<file path="config.mk">
export PLATFORM = asap7
export DESIGN_NAME = alu_decode
export DESIGN_NICKNAME = d
export VERILOG_FILES = /design/src/rtl/alu_decode.sv
export SDC_FILE = /design/constraint.sdc
export NUM_CORES = 1
export LEC_CHECK = 0
export BUFFER_PORTS_ARGS = -buffer_cell BUFx2_ASAP7_75t_R
export CAP_MARGIN = 20
export CORE_ASPECT_RATIO = 0.75
export CORE_UTILIZATION = 50
export CORNER = BC
export CTS_BUF_LIST = BUFx4_ASAP7_75t_R BUFx8_ASAP7_75t_R
export DETAILED_ROUTE_END_ITERATION = 10
export PLACE_DENSITY_LB_ADDON = 0.3
export RECOVER_POWER = 25
export SETUP_SLACK_MARGIN = 15.0
export SLEW_MARGIN = 10
export SYNTH_ARGS = -nofsm -noshare
export SYNTH_HDL_FRONTEND = slang
export SYNTH_SLANG_ARGS = --single-unit
</file>
<file path="constraint.sdc">
# times in ps, capacitances in fF
create_clock -name clk -period 550 [get_ports clk]
set_clock_uncertainty 20 [all_clocks]
set_input_delay 110 -clock clk [delete_from_list [all_inputs] [get_ports clk]]
set_output_delay 110 -clock clk [all_outputs]
set_load 1 [all_outputs]
</file>
<file path="src/rtl/alu_decode.sv">
// alu_decode: registered MIPS instruction decode stage feeding the ALU.
// The combinational decode is captured into an output register (OR), with a
// one-entry skid register (SR) behind it so that in_ready can be a flop.
module alu_decode (
  input  logic        clk,
  input  logic        reset,
  input  logic        flush,
  input  logic        in_valid,
  output logic        in_ready,
  input  logic [31:0] in_instr,
  output logic        out_valid,
  input  logic        out_ready,
  output logic [5:0]  func_out,
  output logic        upper_out,
  output logic [31:0] imm_out,
  output logic        b_sel_imm,
  output logic        a_sel_shamt,
  output logic [4:0]  rs_out,
  output logic [4:0]  rt_out,
  output logic [4:0]  dest_out,
  output logic        reg_write,
  output logic        illegal
);

  typedef struct packed {
    logic [5:0]  func;
    logic        upper;
    logic [31:0] imm;
    logic        bsel;
    logic        asel;
    logic [4:0]  rs;
    logic [4:0]  rt;
    logic [4:0]  dest;
    logic        rw;
    logic        ill;
  } dec_t;

  localparam logic [5:0] OP_RTYPE  = 6'd0;
  localparam logic [5:0] OP_REGIMM = 6'd1;
  localparam logic [5:0] OP_J      = 6'd2;
  localparam logic [5:0] OP_JAL    = 6'd3;
  localparam logic [5:0] OP_BEQ    = 6'd4;
  localparam logic [5:0] OP_BNE    = 6'd5;
  localparam logic [5:0] OP_BLEZ   = 6'd6;
  localparam logic [5:0] OP_BGTZ   = 6'd7;
  localparam logic [5:0] OP_ADDI   = 6'd8;
  localparam logic [5:0] OP_ADDIU  = 6'd9;
  localparam logic [5:0] OP_SLTI   = 6'd10;
  localparam logic [5:0] OP_SLTIU  = 6'd11;
  localparam logic [5:0] OP_ANDI   = 6'd12;
  localparam logic [5:0] OP_ORI    = 6'd13;
  localparam logic [5:0] OP_XORI   = 6'd14;
  localparam logic [5:0] OP_LUI    = 6'd15;
  localparam logic [5:0] OP_LW     = 6'd35;
  localparam logic [5:0] OP_SW     = 6'd43;

  dec_t        dec_s;
  dec_t        or_q, or_d, sr_q, sr_d;
  logic        or_valid_q, or_valid_d;
  logic        sr_valid_q, sr_valid_d;
  logic        in_ready_q, in_ready_d;
  logic        accept_s, drain_s;
  logic [5:0]  op_s, funct_s;
  logic [31:0] simm_s, zimm_s;

  assign op_s    = in_instr[31:26];
  assign funct_s = in_instr[5:0];
  assign simm_s  = {{16{in_instr[15]}}, in_instr[15:0]};
  assign zimm_s  = {16'h0000, in_instr[15:0]};

  // Decode the incoming instruction word into ALU controls.
  always_comb begin
    dec_s       = '0;
    dec_s.imm   = simm_s;
    dec_s.rs    = in_instr[25:21];
    dec_s.rt    = in_instr[20:16];
    dec_s.dest  = in_instr[15:11];
    case (op_s)
      OP_RTYPE: begin
        case (funct_s)
          6'h20, 6'h21, 6'h22, 6'h23, 6'h24, 6'h25, 6'h26, 6'h27,
          6'h2A, 6'h2B: begin dec_s.func = funct_s; dec_s.rw = 1'b1; end
          6'h00: begin dec_s.func = 6'b110000; dec_s.asel = 1'b1; dec_s.rw = 1'b1; end
          6'h02: begin dec_s.func = 6'b110001; dec_s.asel = 1'b1; dec_s.rw = 1'b1; end
          6'h03: begin dec_s.func = 6'b110011; dec_s.asel = 1'b1; dec_s.rw = 1'b1; end
          6'h04: begin dec_s.func = 6'b110000; dec_s.rw = 1'b1; end
          6'h06: begin dec_s.func = 6'b110001; dec_s.rw = 1'b1; end
          6'h07: begin dec_s.func = 6'b110011; dec_s.rw = 1'b1; end
          6'h08: dec_s.func = 6'b111011;
          6'h09: begin dec_s.func = 6'b111011; dec_s.rw = 1'b1; end
          6'h19: dec_s.func = 6'b010000;
          6'h1B: dec_s.func = 6'b011000;
          default: dec_s.ill = 1'b1;
        endcase
      end
      OP_REGIMM: begin
        case (in_instr[20:16])
          5'd0:    dec_s.func = 6'b111000;
          5'd1:    dec_s.func = 6'b111001;
          default: dec_s.ill = 1'b1;
        endcase
      end
      OP_J, OP_JAL: begin
        dec_s.func = 6'b111010;
        dec_s.imm  = {6'b000000, in_instr[25:0]};
        if (op_s == OP_JAL) begin
          dec_s.dest = 5'd31;
          dec_s.rw   = 1'b1;
        end else begin
          dec_s.rw   = 1'b0;
        end
      end
      OP_BEQ:  dec_s.func = 6'b111100;
      OP_BNE:  dec_s.func = 6'b111101;
      OP_BLEZ: dec_s.func = 6'b111110;
      OP_BGTZ: dec_s.func = 6'b111111;
      OP_ADDI, OP_ADDIU, OP_SLTI, OP_SLTIU, OP_LW, OP_SW: begin
        case (op_s)
          OP_ADDI:  dec_s.func = 6'b100000;
          OP_SLTI:  dec_s.func = 6'b101010;
          OP_SLTIU: dec_s.func = 6'b101011;
          default:  dec_s.func = 6'b100001;
        endcase
        dec_s.bsel = 1'b1;
        dec_s.dest = in_instr[20:16];
        dec_s.rw   = (op_s != OP_SW);
      end
      OP_ANDI, OP_ORI, OP_XORI, OP_LUI: begin
        case (op_s)
          OP_ANDI: dec_s.func = 6'b100100;
          OP_ORI:  dec_s.func = 6'b100101;
          OP_XORI: dec_s.func = 6'b100110;
          default: begin dec_s.func = 6'b100001; dec_s.upper = 1'b1; dec_s.rs = 5'd0; end
        endcase
        dec_s.imm  = zimm_s;
        dec_s.bsel = 1'b1;
        dec_s.dest = in_instr[20:16];
        dec_s.rw   = 1'b1;
      end
      default: dec_s.ill = 1'b1;
    endcase
    // Writes to $zero are never performed; illegal words never write.
    if (dec_s.ill || (dec_s.dest == 5'd0)) begin
      dec_s.rw = 1'b0;
    end else begin
      dec_s.rw = dec_s.rw;
    end
    if (dec_s.ill) begin
      dec_s.func = 6'b000000;
    end else begin
      dec_s.func = dec_s.func;
    end
  end

  // Flush drops any same-cycle accept; SR full implies in_ready is low.
  assign accept_s = in_valid && in_ready_q && !flush;
  assign drain_s  = or_valid_q && out_ready;

  // Next-state of the output and skid registers.
  always_comb begin
    or_d       = or_q;
    sr_d       = sr_q;
    or_valid_d = or_valid_q;
    sr_valid_d = sr_valid_q;
    if (flush) begin
      or_valid_d = 1'b0;
      sr_valid_d = 1'b0;
    end else if (!or_valid_q || drain_s) begin
      if (sr_valid_q) begin
        // in_ready was low, so no accept can coincide with this refill
        or_d       = sr_q;
        or_valid_d = 1'b1;
        sr_valid_d = 1'b0;
      end else if (accept_s) begin
        or_d       = dec_s;
        or_valid_d = 1'b1;
      end else begin
        or_valid_d = 1'b0;
      end
    end else begin
      if (accept_s) begin
        sr_d       = dec_s;
        sr_valid_d = 1'b1;
      end else begin
        sr_valid_d = sr_valid_q;
      end
    end
    in_ready_d = !sr_valid_d;
  end

  // State registers; reset outranks flush.
  always_ff @(posedge clk) begin
    if (reset) begin
      or_q       <= '0;
      sr_q       <= '0;
      or_valid_q <= 1'b0;
      sr_valid_q <= 1'b0;
      in_ready_q <= 1'b1;
    end else begin
      or_q       <= or_d;
      sr_q       <= sr_d;
      or_valid_q <= or_valid_d;
      sr_valid_q <= sr_valid_d;
      in_ready_q <= in_ready_d;
    end
  end

  assign in_ready    = in_ready_q;
  assign out_valid   = or_valid_q;
  assign func_out    = or_q.func;
  assign upper_out   = or_q.upper;
  assign imm_out     = or_q.imm;
  assign b_sel_imm   = or_q.bsel;
  assign a_sel_shamt = or_q.asel;
  assign rs_out      = or_q.rs;
  assign rt_out      = or_q.rt;
  assign dest_out    = or_q.dest;
  assign reg_write   = or_q.rw;
  assign illegal     = or_q.ill;

endmodule

</file>
==> reports/qor_table.md, run 1 <==
| Result | This run | Unit |
| --- | --- | --- |
| Outcome | finished with violations | - |
| Violated checks | max-slew violations | - |
| P&R area growth vs syn | 8.62 | % |
| Antenna diode instance count | 0 | - |
| Core box area | 159 | sq um |
| DRT iter0 DRCs | 190 | - |
| Fraction of layout cells with a size suffix above 1 | 37.7 | % |
| Root Buffer Master | BUFx4_ASAP7_75t_R | - |
| Minimum clock period after layout | 393 | ps |
| Tcrit/Tclk final | 71.4 | % |
| Count of input and output buffers | 96 | - |
| Syn Nets | 682 | - |
| Die height | 13.1 | um |
| VDD IR max | 0.00272 | V |
| Count of instances resized after the clock tree is built | 0 | - |
| Critical path arrival | 415 | ps |
| Most frequent standard cell in the layout excluding fill and tap cells | DFFHQNx1_ASAP7_75t_R | - |
| TritonCTS clock tree | done | - |
| Clock transition time at the flip-flop clock pins of the worst setup and hold paths | 22 | ps |
| Cell repeated most along the worst path | BUFx2_ASAP7_75t_R | - |
| Syn avg cell area | 0.127 | sq um |
| Average vias per placed instance | 7.73 | - |
| # DRC | 0 | - |
| End-of-flow core utilization | 55.9 | % |
| M3 wire length | 737 | um |
| Number of standard-cell rows in the floorplan | 40 | - |
| Synthesized netlist cell count | 645 | - |
| Total number of vias | 6,045 | - |
| Final Hold Vio Count | 0 | - |
| Achievable clock frequency | 2550 | MHz |
| Setup repair after global routing missed its margin | false | - |
| Post-place instance area | 87.3 | sq um |
| CP top delay family | buffers and inverters | - |
| GRT Util Overall | 9.33 | % |
| Final antenna-violating net count | 0 | - |
| Chip Width | 16.8 | um |
| Slowest stage delay, CP | 124 | ps |
| Dpl cells | 767 | - |
| Initial DRT Pass Iterations | 4 | - |
| DIE AREA | 219 | sq um |
| Largest net degree at the start of global routing | 95 | - |
| FF+latch count, synth | 109 | - |
| Netlist area before placement | 81.9 | sq um |
| Relative slew slack | -15.2 | % |
| First-pass GRT wire length | 2.69 | mm |
| Amount of wire on M4 after detailed routing | 193 | um |
| Static power due to leakage | 51.6 | nW |
| Total of endpoints with negative setup slack in the final report | 0 | - |
| Post-CTS Setup Repair Bufs | 0 | - |
| Nature of the critical path startpoint | input pin | - |
| Number of buffers and inverters on the critical path | 4 | - |
| Routed Wire Length | 1.66 | mm |
| Number of maximum-capacitance violations | 0 | - |
| Half-perimeter wire length after detailed placement | 1.15 | mm |
| Worst-path cell chain | BUFx2 > BUFx2 > INVx1 > BUFx3 > AND3x1 > AO21x1 | - |
| Final non-filler cell area | 88.9 | sq um |
| Power per unit of standard cell area | 6610 | nW/um^2 |
| Worst Setup End Kind | flop | - |
| Classification of the worst-slack hold path | reg2reg | - |
| Leftover overflow at the end of global routing | 0 | - |
| Library cell contributing the largest single delay on the critical path | INVx1_ASAP7_75t_R | - |
| Transition at the pin with the smallest max-transition slack | 369 | ps |
| Post-synthesis cell type count | 34 | - |
| Number of sinks driven by the clock tree | 109 | - |
| Total Negative Setup Slacks | 0 | ps |
| Number of buffers inserted by hold repair at cts | 0 | - |
| Placer's final routability congestion estimate | 0.588 | - |
| Clock Latency Late Sink | 51 | ps |
| Post-route non-filler standard cell count | 782 | - |
| Worst endpoint required time | 572 | ps |
| Initial Util | 51.4 | % |
| NumNets Final | 735 | - |
| Top library cells by usage in the layout, fill and taps aside | DFFHQNx1_ASAP7_75t_R, OA211x2_ASAP7_75t_R, BUFx2_ASAP7_75t_R | - |
| Yosys warnings | 1 | - |
| M2 WL | 672 | um |
| Clock H-tree levels | 3 | - |
| Boundary pin count | 97 | - |
| Total Power Consumption | 0.000588 | W |
| Vias in the first global route | 5,617 | - |
| Largest driver fanout on the critical path | 49 | - |
| Bufs on Longest Clock Path | 2 | - |
| Max-slew violation count | 66 | - |
| Seq/Total Area, Yosys | 38.8 | % |
| Setup CP Type | in2reg | - |
| WL per Instance | 2.12 | um |
| Total clock buffers created by CTS | 9 | - |
## registers in the layout (all words and copies together), names as in the netlist
name / flops
a_sel_shamt: 1
b_sel_imm: 1
dest_out: 5
func_out: 6
illegal: 1
imm_out: 27
in_ready: 1
out_valid: 1
reg_write: 1
rs_out: 5
rt_out: 5
sr_q: 53
sr_valid_q: 1
upper_out: 1
## report_power, final
part | switching, W | internal [W]
clock | 0.0000991 | 0.0000711
sequential | 0.00000797 | 0.000312
combinational | 0.0000497 | 0.0000475
## worst reg2reg max path: stages (launching register included)
cell                  delay [ps]
DFFHQNx1_ASAP7_75t_R          50
OR5x2_ASAP7_75t_R             41
BUFx2_ASAP7_75t_R             81
NAND2x1_ASAP7_75t_R          114
OA211x2_ASAP7_75t_R           25
## metal layers
| layer | vias up | global-route usage, % | part of all wire [%] |
|---|---|---|---|
| M7 | - | 0 | 0 |
| M6 | 0 | 0 | 0 |
| M5 | 0 | 2.21 | 3.3 |
| M4 | 69 | 3.48 | 12 |
| M3 | 428 | 17.2 | 44 |
| M2 | 3206 | 22.9 | 41 |
| M1 | 2342 | - | - |
## cell type report
| type | count | area, sq um |
|---|---|---|
| inverters | 84 | 3.69 |
| flip-flops and latches | 109 | 31.8 |
| multi-input cells | 393 | 41.9 |
| clock buffers | 13 | 1.55 |
| clock inverters | 2 | 0.204 |
| repair buffers | 101 | 7.41 |
| well taps | 80 | 2.33 |
| fillers | 843 | 70.3 |
## path summary, 6_finish.rpt
check | from | end | slack [ps] | cells past startpoint
max | reset | func_out[3] | 157 | 6
min | sr_q[51] | sr_q[51] | 20 | 1
max reg2reg | out_valid | sr_q[22] | 208 | 4
min reg2reg | sr_q[51] | sr_q[51] | 20 | 1
## synthesized netlist by cell type (all sizes together)
cell	number	area [sq um]
AND2	15	1.31
AND3	6	0.525
AND4	4	0.408
AND5	1	0.117
AO21	44	3.85
AO211	1	0.233
AO22	6	0.787
AO221	7	1.02
AO222	1	0.175
AO31	1	0.233
AO32	4	0.467
AOI21	3	0.350
AOI211	28	4.90
BUF	59	4.48
DFFHQN	109	31.8
INV	84	3.69
NAND2	83	7.26
NAND3	1	0.160
NOR2	26	2.33
NOR3	1	0.160
OA21	11	1.12
OA211	100	11.7
OA33	1	0.146
OAI21	4	0.467
OAI22	1	0.146
OR2	13	1.14
OR3	20	1.75
OR4	7	0.729
OR5	4	0.467
## logic make-up after synthesis
logic type / after synthesis / share of synthesized area [%]
buf+inv: 143 / 9.97
simple gates: 181 / 20.0
compound gates: 212 / 31.2
flops: 109 / 38.8
## per-stage QoR
step | setup slack [ps] | hold slack (ps)
finish | 157 | 20.4
global route | 155 | 21.8
CTS | 204 | 20.8
detailed placement | 145 | 19.6
global placement | 150 | 20.1
floorplan | 254 | 18.3
Power figures use the tool's default switching activity.
==> run 2: changes to the inputs <==
==> constraint.sdc (replaced) <==
# times in ps, capacitances in fF
create_clock -name clk -period 390 [get_ports clk]
set_clock_uncertainty 20 [all_clocks]
set_input_delay 78 -clock clk [delete_from_list [all_inputs] [get_ports clk]]
set_output_delay 78 -clock clk [all_outputs]
set_load 1 [all_outputs]
==> run 2 against run 1 <==
  * The flow now finishes without violations
  * Sequential cell count is the same
  * Clock power grew 41%
  * Wire length grew 1.1%
  * Critical path type is now reg2reg
  * Core utilization grew 0.15 points
  * Global-route usage grew 0.19 points
  * Hold slack gained 0.39 ps
  * Count of clock-buffer cells in the layout shrank 1
  * Critical path depth shrank 2
  * Sequential share of layout area shrank 0.11 points
==> reports/qor_table.md, run 2 (synthesized netlist as in run 1, its figures left out) <==
| Result | This run | Unit |
| --- | --- | --- |
| Achievable clock frequency | 3560 | MHz |
| Root Buffer Master | BUFx4_ASAP7_75t_R | - |
| Storage cell area | 31.8 | sq um |
| VDD IR max | 0.00335 | V |
| Register name with the most flops | sr_q | - |
| M2 WL | 666 | um |
| Number of standard-cell rows in the floorplan | 40 | - |
| Relative slew slack | 43.4 | % |
| Post-CTS Setup Repair Bufs | 0 | - |
| Bufs on Longest Clock Path | 2 | - |
| Number of sinks driven by the clock tree | 109 | - |
| Total clock buffers created by CTS | 9 | - |
| P&R area growth vs syn | 8.90 | % |
| Count of input and output buffers | 96 | - |
| Setup repair after global routing missed its margin | false | - |
| Die height | 13.1 | um |
| Number of buffers inserted by hold repair at cts | 0 | - |
| Boundary pin count | 97 | - |
| Average vias per placed instance | 7.71 | - |
| Total Negative Setup Slacks | 0 | ps |
| Max-slew violation count | 0 | - |
| Count of instances resized after the clock tree is built | 0 | - |
| Core box area | 159 | sq um |
| Chip Width | 16.8 | um |
| Initial Util | 51.4 | % |
| Multi-input logic area | 41.9 | sq um |
| Largest net degree at the start of global routing | 81 | - |
| DIE AREA | 219 | sq um |
| Slowest stage delay, CP | 75 | ps |
| Nature of the critical path startpoint | flop | - |
| Startpoint of the worst hold path | imm_out[11] | - |
| Fraction of layout cells with a size suffix above 1 | 37.7 | % |
| Largest driver fanout on the critical path | 80 | - |
| Half-perimeter wire length after detailed placement | 1.16 | mm |
| Critical R2R Launch | out_valid | - |
| Top library cells by usage in the layout, fill and taps aside | DFFHQNx1_ASAP7_75t_R, OA211x2_ASAP7_75t_R, BUFx2_ASAP7_75t_R | - |
| Library cell contributing the largest single delay on the critical path | OR5x1_ASAP7_75t_R | - |
| Placer's final routability congestion estimate | 0.560 | - |
| Critical path arrival | 303 | ps |
| Clock transition time at the flip-flop clock pins of the worst setup and hold paths | 23 | ps |
| TritonCTS clock tree | done | - |
| First-pass GRT wire length | 2.73 | mm |
| Clock H-tree levels | 3 | - |
| Number of fill cells in the layout | 861 | - |
| Setup CP Type | reg2reg | - |
| Largest register FFs | 53 | - |
| Worst-path cell chain | OR5x1 > BUFx6f > NAND2x1 > OA211x2 | - |
| Worst Setup End Kind | flop | - |
| Final Hold Vio Count | 0 | - |
| DRT iter0 DRCs | 149 | - |
| Total number of vias | 6,051 | - |
| M3 wire length | 750 | um |
| GRT Util Overall | 9.52 | % |
| Antenna diode instance count | 0 | - |
| Classification of the worst-slack hold path | reg2reg | - |
| Tcrit/Tclk final | 72.1 | % |
| # DRC | 0 | - |
| Placement Setup Slack | 60.4 | ps |
| Static power due to leakage | 51.9 | nW |
| Routed Wire Length | 1.68 | mm |
| Outcome | finished clean | - |
| Transition at the pin with the smallest max-transition slack | 181 | ps |
| Power per unit of standard cell area | 9270 | nW/um^2 |
| Worst endpoint required time | 412 | ps |
| Number of maximum-capacitance violations | 0 | - |
| Most frequent standard cell in the layout excluding fill and tap cells | DFFHQNx1_ASAP7_75t_R | - |
| Minimum clock period after layout | 281 | ps |
| Total of endpoints with negative setup slack in the final report | 0 | - |
| Worst setup slack after layout | 109 | ps |
| WL per Instance | 2.14 | um |
| Amount of wire on M4 after detailed routing | 198 | um |
| Final antenna-violating net count | 0 | - |
| Leftover overflow at the end of global routing | 0 | - |
| Initial DRT Pass Iterations | 4 | - |
| Clock Latency Late Sink | 52 | ps |
| NumNets Final | 737 | - |
| Vias in the first global route | 5,652 | - |
| CP startpoint | out_valid | - |
-- run 2: changes by cell type in the layout (fill, tap and decap cells not counted) --
cell,before,now
BUFx3_ASAP7_75t_R,3,6
BUFx2_ASAP7_75t_R,98,96
BUFx6f_ASAP7_75t_R,0,1
BUFx8_ASAP7_75t_R,3,2
DFFHQNx1_ASAP7_75t_R,108,109
DFFHQNx2_ASAP7_75t_R,1,0
INVx3_ASAP7_75t_R,0,1
INVx5_ASAP7_75t_R,0,1
OR5x1_ASAP7_75t_R,3,4
OR5x2_ASAP7_75t_R,1,0
-- run 2: path summary, 6_finish.rpt --
check,endpoint,slack (ps),depth (start not counted)
setup reg to reg,sr_q[5],109,4
setup / recovery,sr_q[5],109,4
hold reg to reg,imm_out[11],21,1
hold / removal,imm_out[11],21,1
-- run 2: routing by layer --
metal,GRT usage (%),up-vias,part of all wire [%]
M1,-,2347,-
M2,23.0,3226,40
M3,17.4,409,45
M4,3.59,69,12
M5,2.80,0,3.8
M6,0,0,0
M7,0,-,0
-- run 2: final cells by class --
type / count / area share (%)
multi-input cells: 393 / 47.0
flip-flops and latches: 109 / 35.7
clock buffers: 12 / 1.54
repair buffers: 103 / 8.60
well taps: 80 / 2.62
inverters: 84 / 4.14
clock inverters: 4 / 0.425
-- run 2: power by group --
part	internal, W	switching [W]	leakage (nW)
clock	0.0000923	0.000146	1.36
combinational	0.0000655	0.0000706	32.7
sequential	0.000440	0.0000113	17.8
-- run 2: worst max-delay path: cells and delay by family, from the launching register on --
| kind | cells | cell delay (ps) |
|---|---|---|
| flip-flops | 1 | 49 |
| buffers and inverters | 1 | 42 |
| AO/OA/AOI/OAI | 1 | 23 |
| AND/OR/NAND/NOR | 2 | 98 |
-- run 2: stage by stage --
| step | utilization [%] | hold slack [ps] | cell area, sq um | power (W) | instances |
|---|---|---|---|---|---|
| 6_report | 56.0 | 20.8 | 89.2 | 0.000826 | 785 |
| 5_1_grt | 56.0 | 21.4 | 89.2 | 0.000849 | 785 |
| 4_1_cts | 56.0 | 21.0 | 89.2 | 0.000830 | 785 |
| 3_5_place_dp | 54.9 | 20.2 | 87.4 | 0.000604 | 769 |
| 3_3_place_gp | 54.9 | 19.9 | 87.4 | 0.000603 | 769 |
| 2_1_floorplan | - | 18.3 | 81.9 | 0.000568 | 645 |
==> run 3: changes to the inputs <==
==> constraint.sdc (replaced) <==
# times in ps, capacitances in fF
create_clock -name clk -period 290 [get_ports clk]
set_clock_uncertainty 20 [all_clocks]
set_input_delay 58 -clock clk [delete_from_list [all_inputs] [get_ports clk]]
set_output_delay 58 -clock clk [all_outputs]
set_load 1 [all_outputs]
==> run 3 against run 2 <==
  * Non-clock buffer count up 9
  * Register-to-register slack worse by 53 ps
  * Wire length up 3.0%
  * Final cell count up 1.1%
  * Count of clock-buffer cells in the layout unchanged
  * Fmax up 20%
  * Clock power up 31%
  * Largest cell class unchanged
  * Highest routed layer unchanged
==> reports/qor_table.md, run 3 (synthesized netlist as in run 1, its figures left out) <==
| Result | This run | Unit |
| --- | --- | --- |
| Chip Width | 16.8 | um |
| Largest net degree at the start of global routing | 78 | - |
| Most frequent standard cell in the layout excluding fill and tap cells | DFFHQNx1_ASAP7_75t_R | - |
| Vias in the first global route | 5,642 | - |
| End-of-flow core utilization | 56.7 | % |
| Hold WS | 3.21 | ps |
| Boundary pin count | 97 | - |
| Classification of the worst-slack hold path | in2reg | - |
| Reg-to-reg critical path endpoint | imm_out[18] | - |
| Total number of vias | 6,100 | - |
| Routed Wire Length | 1.73 | mm |
| Transition at the pin with the smallest max-transition slack | 203 | ps |
| Leftover overflow at the end of global routing | 0 | - |
| First-pass GRT wire length | 2.76 | mm |
| Nature of the critical path startpoint | flop | - |
| Number of buffers inserted by hold repair at cts | 0 | - |
| Power per unit of standard cell area | 12,300 | nW/um^2 |
| Average vias per placed instance | 7.68 | - |
| Slowest stage delay, CP | 51 | ps |
| Startpoint of the worst hold path | flush | - |
| R2R cell count | 5 | - |
| WL per Instance | 2.18 | um |
| Total of endpoints with negative setup slack in the final report | 0 | - |
| Static power due to leakage | 53.0 | nW |
| # DRC | 0 | - |
| Critical R2R Launch | out_valid | - |
| CP top delay family | simple AND/OR/NAND/NOR gates | - |
| NumNets Final | 746 | - |
| Worst endpoint required time | 313 | ps |
| Largest register FFs | 53 | - |
| Relative slew slack | 36.7 | % |
| Clock transition time at the flip-flop clock pins of the worst setup and hold paths | 23 | ps |
| Antenna diode instance count | 0 | - |
| Top library cells by usage in the layout, fill and taps aside | DFFHQNx1_ASAP7_75t_R, OA211x2_ASAP7_75t_R, BUFx2_ASAP7_75t_R | - |
| DRT iter0 DRCs | 168 | - |
| DIE AREA | 219 | sq um |
| Number of fill cells in the layout | 813 | - |
| Final antenna-violating net count | 0 | - |
| Max-slew violation count | 0 | - |
| TritonCTS clock tree | done | - |
| Number of cells on the worst hold path | 3 | - |
| Placer's final routability congestion estimate | 0.558 | - |
| Bufs on Longest Clock Path | 2 | - |
| Worst-path cell chain | NOR2x1 > OR3x1 > BUFx6f > NAND2x1 > OA211x2 | - |
| VDD IR max | 0.00441 | V |
| Number of buffers and inverters on the critical path | 1 | - |
| Largest driver fanout on the critical path | 41 | - |
| Number of maximum-capacitance violations | 0 | - |
| Fraction of layout cells with a size suffix above 1 | 38.5 | % |
| Initial DRT Pass Iterations | 4 | - |
| Achievable clock frequency | 4270 | MHz |
| Count of instances resized after the clock tree is built | 0 | - |
| Count of input and output buffers | 96 | - |
| Die height | 13.1 | um |
| Setup CP Type | reg2reg | - |
| Setup repair after global routing missed its margin | false | - |
| Initial Util | 51.4 | % |
| Tcrit/Tclk final | 80.7 | % |
| Clock Latency Late Sink | 51 | ps |
| Register name with the most flops | sr_q | - |
| Critical path arrival | 257 | ps |
| Clock H-tree levels | 3 | - |
| Number of sinks driven by the clock tree | 109 | - |
| Minimum clock period after layout | 234 | ps |
| Placement Setup Slack | 23.9 | ps |
| Total Negative Setup Slacks | 0 | ps |
| Outcome | finished clean | - |
| Final Hold Vio Count | 0 | - |
| Hold Path Sink | out_valid | - |
| Core box area | 159 | sq um |
| Number of standard-cell rows in the floorplan | 40 | - |
| GRT Util Overall | 9.60 | % |
| CP startpoint | out_valid | - |
| Worst Setup End Kind | flop | - |
| Root Buffer Master | BUFx4_ASAP7_75t_R | - |
| Post-CTS Setup Repair Bufs | 0 | - |
| Worst setup slack after layout | 55.9 | ps |
| Library cell contributing the largest single delay on the critical path | DFFHQNx1_ASAP7_75t_R | - |
| P&R area growth vs syn | 10.3 | % |
| Slack of the worst reg-to-reg path | 56 | ps |
| Half-perimeter wire length after detailed placement | 1.22 | mm |
| Total clock buffers created by CTS | 9 | - |
==> run 3: power breakdown <==
| part | internal (W) | switching, W | total [W] | leakage (nW) |
|---|---|---|---|---|
| clock network | 0.000117 | 0.000197 | 0.000314 | 1.28 |
| logic | 0.0000898 | 0.0000965 | 0.000186 | 33.9 |
| registers | 0.000592 | 0.0000151 | 0.000607 | 17.8 |
| total | 0.000799 | 0.000308 | 0.00111 | 53.0 |
==> run 3: worst max path at each step <==
stage	end	depth (start not counted)
after global routing	imm_out[19]	5
after CTS	b_sel_imm	5
after detailed placement	sr_q[1]	7
after floorplan	sr_q[1]	7
after global placement	sr_q[1]	7
final	imm_out[18]	5
==> run 3: cell type report <==
class	instances	area (sq um)	area share [%]
clock buffer	12	1.30	1.44
clock inverter	4	0.583	0.646
inverter	84	3.69	4.09
multi-input combinational	393	41.9	46.4
sequential	109	31.8	35.2
tap	80	2.33	2.58
timing repair buffer	112	8.66	9.59
==> run 3: worst register-to-register path, stage by stage, from the launching register on <==
cell and delay (ps):
DFFHQNx1_ASAP7_75t_R 51, NOR2x1_ASAP7_75t_R 18, OR3x1_ASAP7_75t_R 48, BUFx6f_ASAP7_75t_R 35
NAND2x1_ASAP7_75t_R 33, OA211x2_ASAP7_75t_R 21
==> run 3: through the flow <==
step	std cells	power, W	area [sq um]
global placement	778	0.000814	88.5
global route	794	0.00114	90.3
finish	794	0.00111	90.3
CTS	794	0.00111	90.3
floorplan	645	0.000764	81.9
detailed placement	778	0.000816	88.5
==> run 3: metal layers <==
| layer | up-vias | wire, um | GRT usage (%) | share of wire [%] |
|---|---|---|---|---|
| M7 | - | 0 | 0 | 0 |
| M6 | 0 | 0 | 0 | 0 |
| M5 | 0 | 62 | 2.80 | 3.6 |
| M4 | 77 | 211 | 3.16 | 12 |
| M3 | 464 | 773 | 17.5 | 45 |
| M2 | 3194 | 680 | 23.7 | 39 |
| M1 | 2365 | - | - | - |
